==> src/rtl/uart_rx.sv <==
// 8N1 UART receiver: oversampled, majority-voted bit decode with break handling.
// Presents each good byte on RX_data with a one-cycle byte_done strobe.
module uart_rx #(
    parameter int unsigned CLK_FREQ   = 100_000_000,
    parameter int unsigned BAUD_RATE  = 115200,
    parameter int unsigned OVERSAMPLE = 16
) (
    input  logic       clk,
    input  logic       rst,
    input  logic       rx,
    output logic [7:0] RX_data,
    output logic       byte_done,
    output logic       frame_err,
    output logic       busy
);

    localparam int unsigned DIV    = CLK_FREQ / (BAUD_RATE * OVERSAMPLE);
    localparam int unsigned DIV_W  = (DIV > 1) ? $clog2(DIV) : 1;
    localparam int unsigned SCNT_W = $clog2(OVERSAMPLE);
    localparam int unsigned MID    = OVERSAMPLE / 2;

    typedef enum logic [2:0] {
        S_IDLE,
        S_START,
        S_DATA,
        S_STOP,
        S_BREAK
    } state_t;

    state_t              state_q, state_d;
    logic                rx_meta, rxs, rxs_prev;
    logic [DIV_W-1:0]    div_cnt;
    logic [SCNT_W-1:0]   scnt;
    logic                s_lo, s_mid;
    logic [7:0]          shift_q, shift_d;
    logic [2:0]          bit_idx_q, bit_idx_d;
    logic [7:0]          rx_data_d;
    logic                byte_done_d, frame_err_d;
    logic                start_c, tick_c, resolve_c, vote_c;

    // Two-flop synchronizer plus previous value for falling-edge detect
    always_ff @(posedge clk or posedge rst) begin
        if (rst) begin
            rx_meta  <= 1'b1;
            rxs      <= 1'b1;
            rxs_prev <= 1'b1;
        end else begin
            rx_meta  <= rx;
            rxs      <= rx_meta;
            rxs_prev <= rxs;
        end
    end

    assign start_c   = (state_q == S_IDLE) && rxs_prev && !rxs;
    assign tick_c    = (div_cnt == DIV_W'(DIV - 1));
    assign resolve_c = tick_c && (scnt == SCNT_W'(MID + 1));
    assign vote_c    = (s_lo & s_mid) | (s_lo & rxs) | (s_mid & rxs);

    // Tick divider and sample counter, phase-aligned to the start edge
    always_ff @(posedge clk or posedge rst) begin
        if (rst) begin
            div_cnt <= '0;
            scnt    <= '0;
        end else if (start_c) begin
            div_cnt <= '0;
            scnt    <= '0;
        end else if (tick_c) begin
            div_cnt <= '0;
            scnt    <= (scnt == SCNT_W'(OVERSAMPLE - 1)) ? '0 : scnt + SCNT_W'(1);
        end else begin
            div_cnt <= div_cnt + DIV_W'(1);
        end
    end

    // First two of the three voting samples; the third is live rxs at resolve
    always_ff @(posedge clk or posedge rst) begin
        if (rst) begin
            s_lo  <= 1'b1;
            s_mid <= 1'b1;
        end else if (tick_c) begin
            if (scnt == SCNT_W'(MID - 1)) s_lo  <= rxs;
            if (scnt == SCNT_W'(MID))     s_mid <= rxs;
        end
    end

    always_ff @(posedge clk or posedge rst) begin
        if (rst) begin
            state_q   <= S_IDLE;
            shift_q   <= '0;
            bit_idx_q <= '0;
            RX_data   <= '0;
            byte_done <= 1'b0;
            frame_err <= 1'b0;
            busy      <= 1'b0;
        end else begin
            state_q   <= state_d;
            shift_q   <= shift_d;
            bit_idx_q <= bit_idx_d;
            RX_data   <= rx_data_d;
            byte_done <= byte_done_d;
            frame_err <= frame_err_d;
            busy      <= (state_q != S_IDLE);
        end
    end

    always_comb begin
        state_d     = state_q;
        shift_d     = shift_q;
        bit_idx_d   = bit_idx_q;
        rx_data_d   = RX_data;
        byte_done_d = 1'b0;
        frame_err_d = 1'b0;
        case (state_q)
            S_IDLE: begin
                if (start_c) state_d = S_START;
            end
            S_START: begin
                if (resolve_c) begin
                    if (!vote_c) begin
                        state_d   = S_DATA;
                        bit_idx_d = '0;
                    end else begin
                        state_d = S_IDLE;
                    end
                end
            end
            S_DATA: begin
                if (resolve_c) begin
                    shift_d = {vote_c, shift_q[7:1]};
                    if (bit_idx_q == 3'd7) state_d = S_STOP;
                    else                   bit_idx_d = bit_idx_q + 3'd1;
                end
            end
            S_STOP: begin
                if (resolve_c) begin
                    if (vote_c) begin
                        rx_data_d   = shift_q;
                        byte_done_d = 1'b1;
                        state_d     = S_IDLE;
                    end else begin
                        frame_err_d = 1'b1;
                        state_d     = S_BREAK;
                    end
                end
            end
            // Held-low line must return high before a new start is accepted
            S_BREAK: begin
                if (rxs) state_d = S_IDLE;
            end
            default: state_d = S_IDLE;
        endcase
    end

endmodule

==> config.mk <==
export PLATFORM = ihp-sg13g2
export DESIGN_NAME = uart_rx
export DESIGN_NICKNAME = d
export VERILOG_FILES = /design/src/rtl/uart_rx.sv
export SDC_FILE = /design/constraint.sdc
export NUM_CORES = 1
export LEC_CHECK = 0
export ABC_AREA = 1
export BUFFER_PORTS_ARGS = -buffer_cell sg13g2_buf_2
export CORE_MARGIN = 22
export CORE_UTILIZATION = 50
export CTS_BUF_LIST = sg13g2_buf_16
export DETAILED_ROUTE_END_ITERATION = 10
export GPL_ROUTABILITY_DRIVEN = 0
export PLACE_DENSITY_LB_ADDON = 0.3
export SETUP_SLACK_MARGIN = 0.15
export SLEW_MARGIN = 40
export SYNTH_ARGS = -nofsm -noshare
export SYNTH_HDL_FRONTEND = slang
export SYNTH_SLANG_ARGS = --single-unit
==> constraint.sdc <==
create_clock -name clk -period 0.93 [get_ports clk]
set_input_delay 0.0465 -clock clk [delete_from_list [all_inputs] [get_ports clk]]
set_output_delay 0.0465 -clock clk [all_outputs]
set_load 0.03 [all_outputs]
* Word-level counts from Yosys, hierarchy flattened *
Index checks and enable logic that the tools add are counted.

operators by class
  $add $sub $neg = 3
  equality and inequality tests = 18
  mux-type cells = 25
  bitwise gates (word level) = 5
  reduce and logical (&&, ||, !) cells = 14

operators with widths
  cell                 number
  $mux 3               11
  $ne 2x2->1 const B   8
  $pmux 3 s5           1
  $eq 4x4->1 const B   3
  $mux 4               3
  $mux 6               2
  $add 6x1->6 const B  1
  $eq 3x2->1 const B   2
  $eq 3x3->1 const B   2
  $eq 6x6->1 const B   1
  $mux 1               6
  $pmux 3 s2           1
  $reduce_and 2->1     3
  $reduce_and 6->1     1
  $reduce_and 5->1     1
  $add 4x1->4 const B  1
  $eq 4x3->1 const B   1
  $reduce_bool 2->1    2
  $add 3x1->3 const B  1
  $and 1x1->1          3
  $eq 3x1->1 const B   1
  $logic_and 1x1->1    3
  $logic_not 3->1      1
  $reduce_and 3->1     1
  4 further kinds      5

word-level totals
  flip-flop bits (word level) = 40
  input port bits = 3

* Depth between registers and ports, before layout *
Gate-level depths: netlist of the first run.

  depth after elaboration = 6
  gate-level depth with buffers = 9

* Worst setup path before layout of the first run *
No wires, ideal clock.

  path type = flip-flop to flip-flop
  start = register div_cnt[1]
  end = register RX_data[0]
  setup time = 0.127 ns
  data arrival time = 0.889 ns
  setup slack = -0.086 ns
  stages on the path, launching flop included = 9
  period minus slack after synthesis = 1.016 ns
  cells stage by stage = dfrbpq_1 -> inv_4 -> nand2_2 -> nor2_2 -> nand3_1 -> nor2b_2 -> nand2_2 -> buf_4 -> o21ai_1

between the ends
  longest elaborated chain between the ends = 3

ends and longest elaborated chain
  item                               line  text
  start: declaration                 32    logic [DIV_W-1:0] div_cnt;
  start signal: assignment           71    div_cnt <= div_cnt + DIV_W'(1);
  $eq 6x6->1                         55    assign tick_c = (div_cnt == DIV_W'(DIV - 1));
  $logic_and 1x1->1                  56    assign resolve_c = tick_c && (scnt == SCNT_W'(MID + 1));
  $reduce_and 3->1 (no source line)  -
  end signal: assignment             99    RX_data <= rx_data_d;
  end: declaration                   11    output logic [7:0] RX_data,

Every way passes these cells.
A chain may end at the register's enable or synchronous reset.

* Worst setup path after layout of the first run *
  start = register div_cnt[4]
  end = register shift_q[5]

between the ends
  longest elaborated chain between the ends = 3

ends and longest elaborated chain
  item                               line  text
  $eq 6x6->1                         55
  $logic_and 1x1->1                  56
  $reduce_and 2->1 (no source line)  -
  end signal: assignment             97    shift_q <= shift_d;
  end: declaration                   35    logic [7:0] shift_q, shift_d;

Every way passes these cells.

==> summary.txt, run 1 <==
Setup path
  – Critical Setup Path Class: register to register
  – Slowest CP cell: dfrbpq_2
  – CP Cell Sequence: nand2_2, nor2_2, nand3_1, nor2b_2, nand2_2, buf_1, buf_1, nand2_1, o21ai_1
  – CP Max Fanout: 4
  – Critical Path End Type: register
  – Required @ worst endpoint: 0.97 ns
  – Delay of the slowest critical-path stage: around 0.19 ns
  – CP arrival: 1.09 ns
  – Crit path launch type: register

Final layout
  – Nets: approximately 290
  – Share of cells above drive strength 1: 35.2%
  – Diode count: 0
  – Fill cells: 292
  – End-of-flow core utilization: 70.8%
  – Synth-to-Final Area Change: 38.6%

Clocking
  – Worst-Skew Late Latency: 0.16 ns
  – CTS Sinks: 40
  – Clock buffer count from CTS: 9
  – CTS tree: done
  – Root Buffer: buf_16
  – CTS Buffer Depth: 2
  – H-Tree Depth: 3
  – Clock Pin Slew Worst Setup and Hold Paths: 0.02 ns

Timing
  – Max-fanout violation count: 0
  – Final hold violation count: 0
  – Final worst setup slack: -0.120 ns
  – Tcrit/Tclk final: 113%
  – Max Slew Vio Count: 0
  – RSZ-0062 raised after global routing: true
  – Tightest Pin Transition: between 0.2 and 0.25 ns
  – Final Setup Violations: 25
  – Setup Skew: around 0.0025 ns
  – Peak Freq: 0.952 GHz
  – TNS Setup: -1.70 ns
  – Slew headroom: 91.2%
  – Tmin final: between 1 and 1.5 ns

Yosys
  – Syn nets: 207
  – Area share of the largest cell type after synthesis: roughly three fifths
  – Yosys reg bits: 40
  – Synthesized area: 3270 µm²
  – Synth area leaders: dfrbpq_1 60%, nand2_1 10%, o21ai_1 5.8%
  – Primary FF master, synth: dfrbpq_1
  – Yosys cell types: 19
  – Syn Inst Count: between 200 and 250
  – Synth warn: 1
  – Avg Inst Size Synth: roughly 16 µm²
  – Seq/Total Area, Yosys: between 50% and 60%
  – Yosys top cell by area: dfrbpq_1

Routing
  – Via count: 1560
  – DRT Pass-1 Iters: 4
  – Violation count after the first detailed-routing iteration: 56
  – Vias/cell: approximately 5.4
  – WL final: 5880 µm
  – DRC Markers: 0
  – Post-DR wirelength/cell: 20.5 µm
  – Antenna-violating nets left: 0

Pwr
  – Int Pwr: 4.29 mW
  – Worst VDD drop: between 5000 and 6000 µV
  – Sw Ratio: about a fifth
  – Power Density: 1170 nW/µm²
  – Reg power frac: between 50 and 60%
  – Sw power: roughly 1.0 mW
  – Clock power share: about 38%
  – Comb power frac: 12.2%
  – Cell leakage power: 151 nW

Global routing
  – GRT Util Overall: 5.24%
  – First-pass GRT wire length: 8850 µm
  – Vias in the first global route: 1523
  – Largest net degree at the start of global routing: 9
  – Initial antenna violation count: 0
  – Overflow after GRT: 0

Place
  – Buffers on Ports: 13
  – Post-DP HPWL: 3770 µm

Die
  – Die H: 125 µm
  – Row count: 21
  – N_taps: 0
  – Core ar.: between 6000 and 7000 µm²
  – Initial Util: 51.1%
  – Ports: 14
  – Die area: 15600 µm²
  – Die X: 125 µm

Status
  – Status: finished with violations
  – Failing checks: negative setup slack

Worst hold path
  – Worst hold path type: input pin to asynchronous set/reset pin

Flow run
  – Max-Cap Viols: 0
synthesized netlist by cell type (4+ instances only):
| library cell | count |
|---|---|
| a21oi_1 | 8 |
| dfrbpq_1 | 40 |
| inv_1 | 30 |
| nand2_1 | 46 |
| nand2_2 | 4 |
| nand2b_1 | 4 |
| nand3_1 | 13 |
| nor2_1 | 14 |
| nor3_1 | 11 |
| o21ai_1 | 21 |
layout make-up:
class / instances / area, µm² / area share [%]
multi-input cells: 131 / 1270 / 28.0
inverters: 31 / 196 / 4.32
flip-flops and latches: 40 / 1970 / 43.5
clock inverters: 7 / 38.1 / 0.840
repair buffers: 69 / 650 / 14.3
clock buffers: 9 / 408 / 9.00
kinds of logic after synthesis:
family                    share of synthesized area (%)
DFF                                                59.9
xor gates and xnor gates                          0.444
buffers and inverters                              6.21
AOI/OAI and AO/OA                                  8.04
and+or+nand+nor                                    25.4
power groups by stage:
stage	Sequential (mW)	Clock [mW]	Combinational, mW
global route	2.67	2.10	0.719
detailed placement	2.66	0	0.515
finish	2.66	1.99	0.649
CTS	2.65	2.02	0.609
global placement	2.65	0	0.501
floorplan	2.68	0	0.307
state kept, by name, summed over array words and instances, names as in the netlist:
register / count
RX_data: 8
bit_idx_q: 3
busy: 1
byte_done: 1
div_cnt: 6
frame_err: 1
rx_meta: 1
rxs: 1
rxs_prev: 1
s_lo: 1
s_mid: 1
scnt: 4
shift_q: 8
state_q: 3
critical path: cells and delay by family, from the launching register on:
kind	cells	cell delay, ns
AOI/OAI and AO/OA	1	0.05
buffers and inverters	2	0.18
DFF	1	0.19
and+or+nand+nor	6	0.53
what timing repair did:
item	in CTS	in global routing
endpoints found under the hold margin	1	0
setup buffers	10	5
pin swaps	9	10
endpoints found under the setup margin	35	36
hold buffers	1	0
resized for setup	29	23
metal layers:
| metal | vias up | wire, µm | GRT usage (%) |
|---|---|---|---|
| Metal5 | - | 0 | 0 |
| Metal4 | 0 | 77 | 0 |
| Metal3 | 26 | 2410 | 7.87 |
| Metal2 | 691 | 3390 | 13.9 |
| Metal1 | 843 | - | - |
through the flow:
stage	total power [mW]	instances	setup slack (ns)	cell area, µm²	hold WS (ns)
5_1_grt	5.49	287	-0.192	4530	0.172
2_1_floorplan	2.99	204	-0.0829	3330	0.0973
3_3_place_gp	3.16	255	-0.0506	3760	0.156
6_report	5.31	287	-0.120	4530	0.173
3_5_place_dp	3.18	255	-0.0726	3760	0.161
4_1_cts	5.28	282	-0.0636	4410	0.161
worst paths after layout:
kind	cells after the start	slack (ns)	start	to
setup / recovery	9	-0.12	div_cnt[4]	shift_q[5]
hold / removal	2	0.17	rst	scnt[1]
setup reg to reg	9	-0.12	div_cnt[4]	shift_q[5]
hold reg to reg	0	0.19	rx_meta	rxs
max in group asynchronous	3	0.46	rst	bit_idx_q[2]
min in group clk	0	0.19	rx_meta	rxs
cells in the final DEF, fill, tap and decap left out, types with 5 or more instances in the layout:
cell type and instances:
buf_1 33, dfrbpq_1 32, nand2_1 32, inv_1 29, buf_2 26, o21ai_1 21
nand2_2 18, nand3_1 13, nor2_1 10, nor3_2 9, buf_16 9, dfrbpq_2 8
nor2_2 6, inv_2 6, buf_4 6, a21oi_1 5
(Power assumes the default switching activity.)
==> run 2: changes to the inputs <==
--- a/config.mk
+++ b/config.mk
@@ -5,7 +5,6 @@
 export SDC_FILE = /design/constraint.sdc
 export NUM_CORES = 1
 export LEC_CHECK = 0
-export ABC_AREA = 1
 export BUFFER_PORTS_ARGS = -buffer_cell sg13g2_buf_2
 export CORE_MARGIN = 22
 export CORE_UTILIZATION = 50
==> run 2 against run 1 <==
Against the previous run: the run still ends with negative setup slack unresolved; design area decreased by 3.9%; combinational power decreased by 1%; non-clock buffer count increased by 5; register-to-register slack got worse by 0.18 ns; synthesized area decreased by 3.1%; hold slack got worse by 0.010 ns; sequential power decreased by 3%; critical path depth decreased by 2; wire length decreased by 7.0%; sequential share of layout area increased by 1.6 points; clock power about the same; via count decreased by 12%.
==> summary.txt, run 2 <==
Status
  – Status: finished with violations
  – Failing checks: negative setup slack

Timing
  – Final Setup Violations: 33
  – Tcrit/Tclk final: 132%
  – Tightest Pin Transition: 0.222 ns
  – Final worst setup slack: -0.302 ns
  – Hold slack: 0.162 ns
  – Max-fanout violation count: 0
  – Slew headroom: ~91%
  – Peak Freq: between 0.8 and 0.9 GHz
  – Tmin final: 1.23 ns
  – Setup Skew: 0.00248 ns
  – RSZ-0062 raised after global routing: true
  – Max Slew Vio Count: 0
  – Final hold violation count: 0

Setup path
  – Critical Setup Path Class: register to register
  – Slowest CP cell: or4_1
  – CP Max Fanout: 4
  – CP Cell Sequence: nand3_1, or4_1, buf_2, nor4_2, buf_2, nand3_1, o21ai_1
  – Delay of the slowest critical-path stage: approximately 0.2 ns
  – Worst r2r src: div_cnt[0]
  – RR Endpoint: bit_idx_q[2]
  – Critical Path End Type: register
  – CP arrival: roughly 1.3 ns
  – Required @ worst endpoint: 0.96 ns
  – Crit path launch type: register
  – Internal reg-to-reg setup slack: -0.30 ns
  – Reg2reg path depth: 7

Final layout
  – Nets: approximately 240
  – Diode count: 0
  – Fin cells: 236
  – Fill cells: 231
  – Most common cell after layout, fill and taps aside: buf_1
  – Finished Cell Area: between 4000 and 5000 µm²
  – Synth-to-Final Area Change: 37.4%
  – Largest registers: RX_data x8, shift_q x8, div_cnt x6
  – Most frequent cells in the layout: 42 x buf_1, 37 x dfrbpq_1, 24 x buf_2
  – Share of cells above drive strength 1: 24.2%

Clocking
  – Root Buffer: buf_16
  – Clock buffer count from CTS: 9
  – CTS Sinks: 40
  – Worst-Skew Late Latency: 0.16 ns
  – CTS tree: done
  – H-Tree Depth: 3
  – CTS Buffer Depth: 2
  – Clock Pin Slew Worst Setup and Hold Paths: about 0.020 ns

Yosys
  – Largest family of logic cells by synthesized area: simple AND/OR/NAND/NOR gates
  – Post-synthesis simple-gate area fraction: 17.9%
  – XOR/XNOR Fraction of Synth Area: approximately 3.2%
  – Yosys reg bits: 40
  – Cell with the most instances after synthesis: dfrbpq_1
  – Multiplexer share of the synthesized area: between 10% and 20%
  – Syn Inst Count: 150
  – Syn nets: 153
  – Area share of the largest cell type after synthesis: 61.8%
  – Synthesized area: between 3000 and 4000 µm²
  – Synth area leaders: dfrbpq_1 62%, mux2_1 10%, nor2_1 2.7%
  – Avg Inst Size Synth: 21.1 µm²
  – Synth top cells by count: 40 x dfrbpq_1, 18 x mux2_1, 12 x nor2_1
  – Yosys top cell by area: dfrbpq_1
  – Fraction of the mapped netlist area in compound gates: 4.92%
  – Primary FF master, synth: dfrbpq_1
  – Seq/Total Area, Yosys: about three fifths
  – Synth warn: 1
  – Yosys cell types: 26

Pwr
  – Cell leakage power: between 100 and 150 nW
  – Power Density: between 1000 and 1500 nW/µm²
  – Power Total: 5.18 mW
  – Comb power frac: about an eighth
  – Reg power frac: 49.7%
  – Int Pwr: 4.26 mW
  – Worst VDD drop: 11200 µV
  – Sw Ratio: approximately 18%
  – Sw power: 0.917 mW
  – Clock power share: between 30% and 40%

Die
  – Row count: 20
  – Core ar.: 5990 µm²
  – N_taps: 0
  – Die area: around 15000 µm²
  – Ports: 14
  – Die H: 124 µm
  – Die X: around 120 µm
  – Initial Util: between 50 and 60%

Place
  – Post-DP HPWL: between 3000 and 4000 µm
  – Post-DP Area: 3630 µm²
  – Buffers on Ports: 13
  – Cell total after placement: about 210

Routing
  – Violation count after the first detailed-routing iteration: 97
  – Post-DR wirelength/cell: approximately 23 µm
  – Vias/cell: between 5 and 6
  – DRT Pass-1 Iters: 4
  – Antenna-violating nets left: 0
  – DRC Markers: 0
  – Via count: 1372
  – WL final: 5470 µm

Global routing
  – Initial antenna violation count: 0
  – GRT Util Overall: 5.07%
  – Largest net degree at the start of global routing: 9
  – Vias in the first global route: 1380
  – First-pass GRT wire length: 8710 µm
  – Overflow after GRT: 0

Worst hold path
  – Worst hold path type: input pin to asynchronous set/reset pin

Flow run
  – Max-Cap Viols: 0
[run 2: how the worst max path moves through the flow]
stage | cells past startpoint | to | startpoint
finish | 7 | bit_idx_q[2] | div_cnt[0]
global route | 8 | s_lo | div_cnt[4]
CTS | 7 | bit_idx_q[2] | div_cnt[4]
detailed placement | 5 | shift_q[4] | div_cnt[0]
global placement | 6 | state_q[0] | div_cnt[0]
floorplan | 4 | RX_data[0] | div_cnt[0]
[run 2: stage by stage]
stage / setup TNS [ns] / utilization (%) / worst slack, ns
after detailed placement: -6.44 / 60.6 / -0.269
after floorplan: -6.66 / - / -0.323
after global placement: -5.04 / 60.6 / -0.210
after CTS: -6.27 / 71.2 / -0.259
after global routing: -8.89 / 72.8 / -0.364
final: -6.96 / 72.8 / -0.302
[run 2: final cells by class]
type | count | area, µm² | share of cell area [%]
clock buffers | 9 | 408 | 9.37
clock inverters | 6 | 32.7 | 0.750
inverters | 5 | 29.0 | 0.666
multi-input cells | 102 | 1230 | 28.2
flip-flops and latches | 40 | 1970 | 45.1
repair buffers | 74 | 695 | 16.0
[run 2: critical path: cells and delay by family (launching register included)]
| family | cells | cell delay (ns) |
|---|---|---|
| simple gates | 4 | 0.60 |
| compound gates | 1 | 0.10 |
| buf+inv | 2 | 0.24 |
| flops | 1 | 0.18 |
[run 2: timing repair]
item | in CTS | in global routing
endpoints found under the hold margin | 1 | 0
hold buffers | 1 | 0
gates resized for setup | 15 | 15
pin swaps | 19 | 8
setup buffers | 11 | 2
endpoints found under the setup margin | 36 | 36
[run 2: power groups by stage]
| stage | Combinational, mW | Clock (mW) | Sequential (mW) |
|---|---|---|---|
| after floorplan | 0.280 | 0 | 2.60 |
| after global placement | 0.439 | 0 | 2.58 |
| after detailed placement | 0.476 | 0 | 2.58 |
| after CTS | 0.564 | 2.00 | 2.57 |
| after global routing | 0.697 | 2.08 | 2.58 |
| final | 0.640 | 1.97 | 2.57 |
[run 2: routing by layer]
layer,wire length [µm],up-vias,global-route usage (%)
Metal1,-,730,-
Metal2,3170,611,14.0
Metal3,2120,31,7.05
Metal4,176,0,0.122
Metal5,0,-,0
[run 2: logic make-up (layout without fill, tap and decap cells)]
logic type / after synthesis / count (layout)
AO/OA/AOI/OAI: 16 / 16
buffers and inverters: 8 / 94
flip-flops: 40 / 40
AND/OR/NAND/NOR: 61 / 61
XOR/XNOR: 7 / 7
multiplexers: 18 / 18
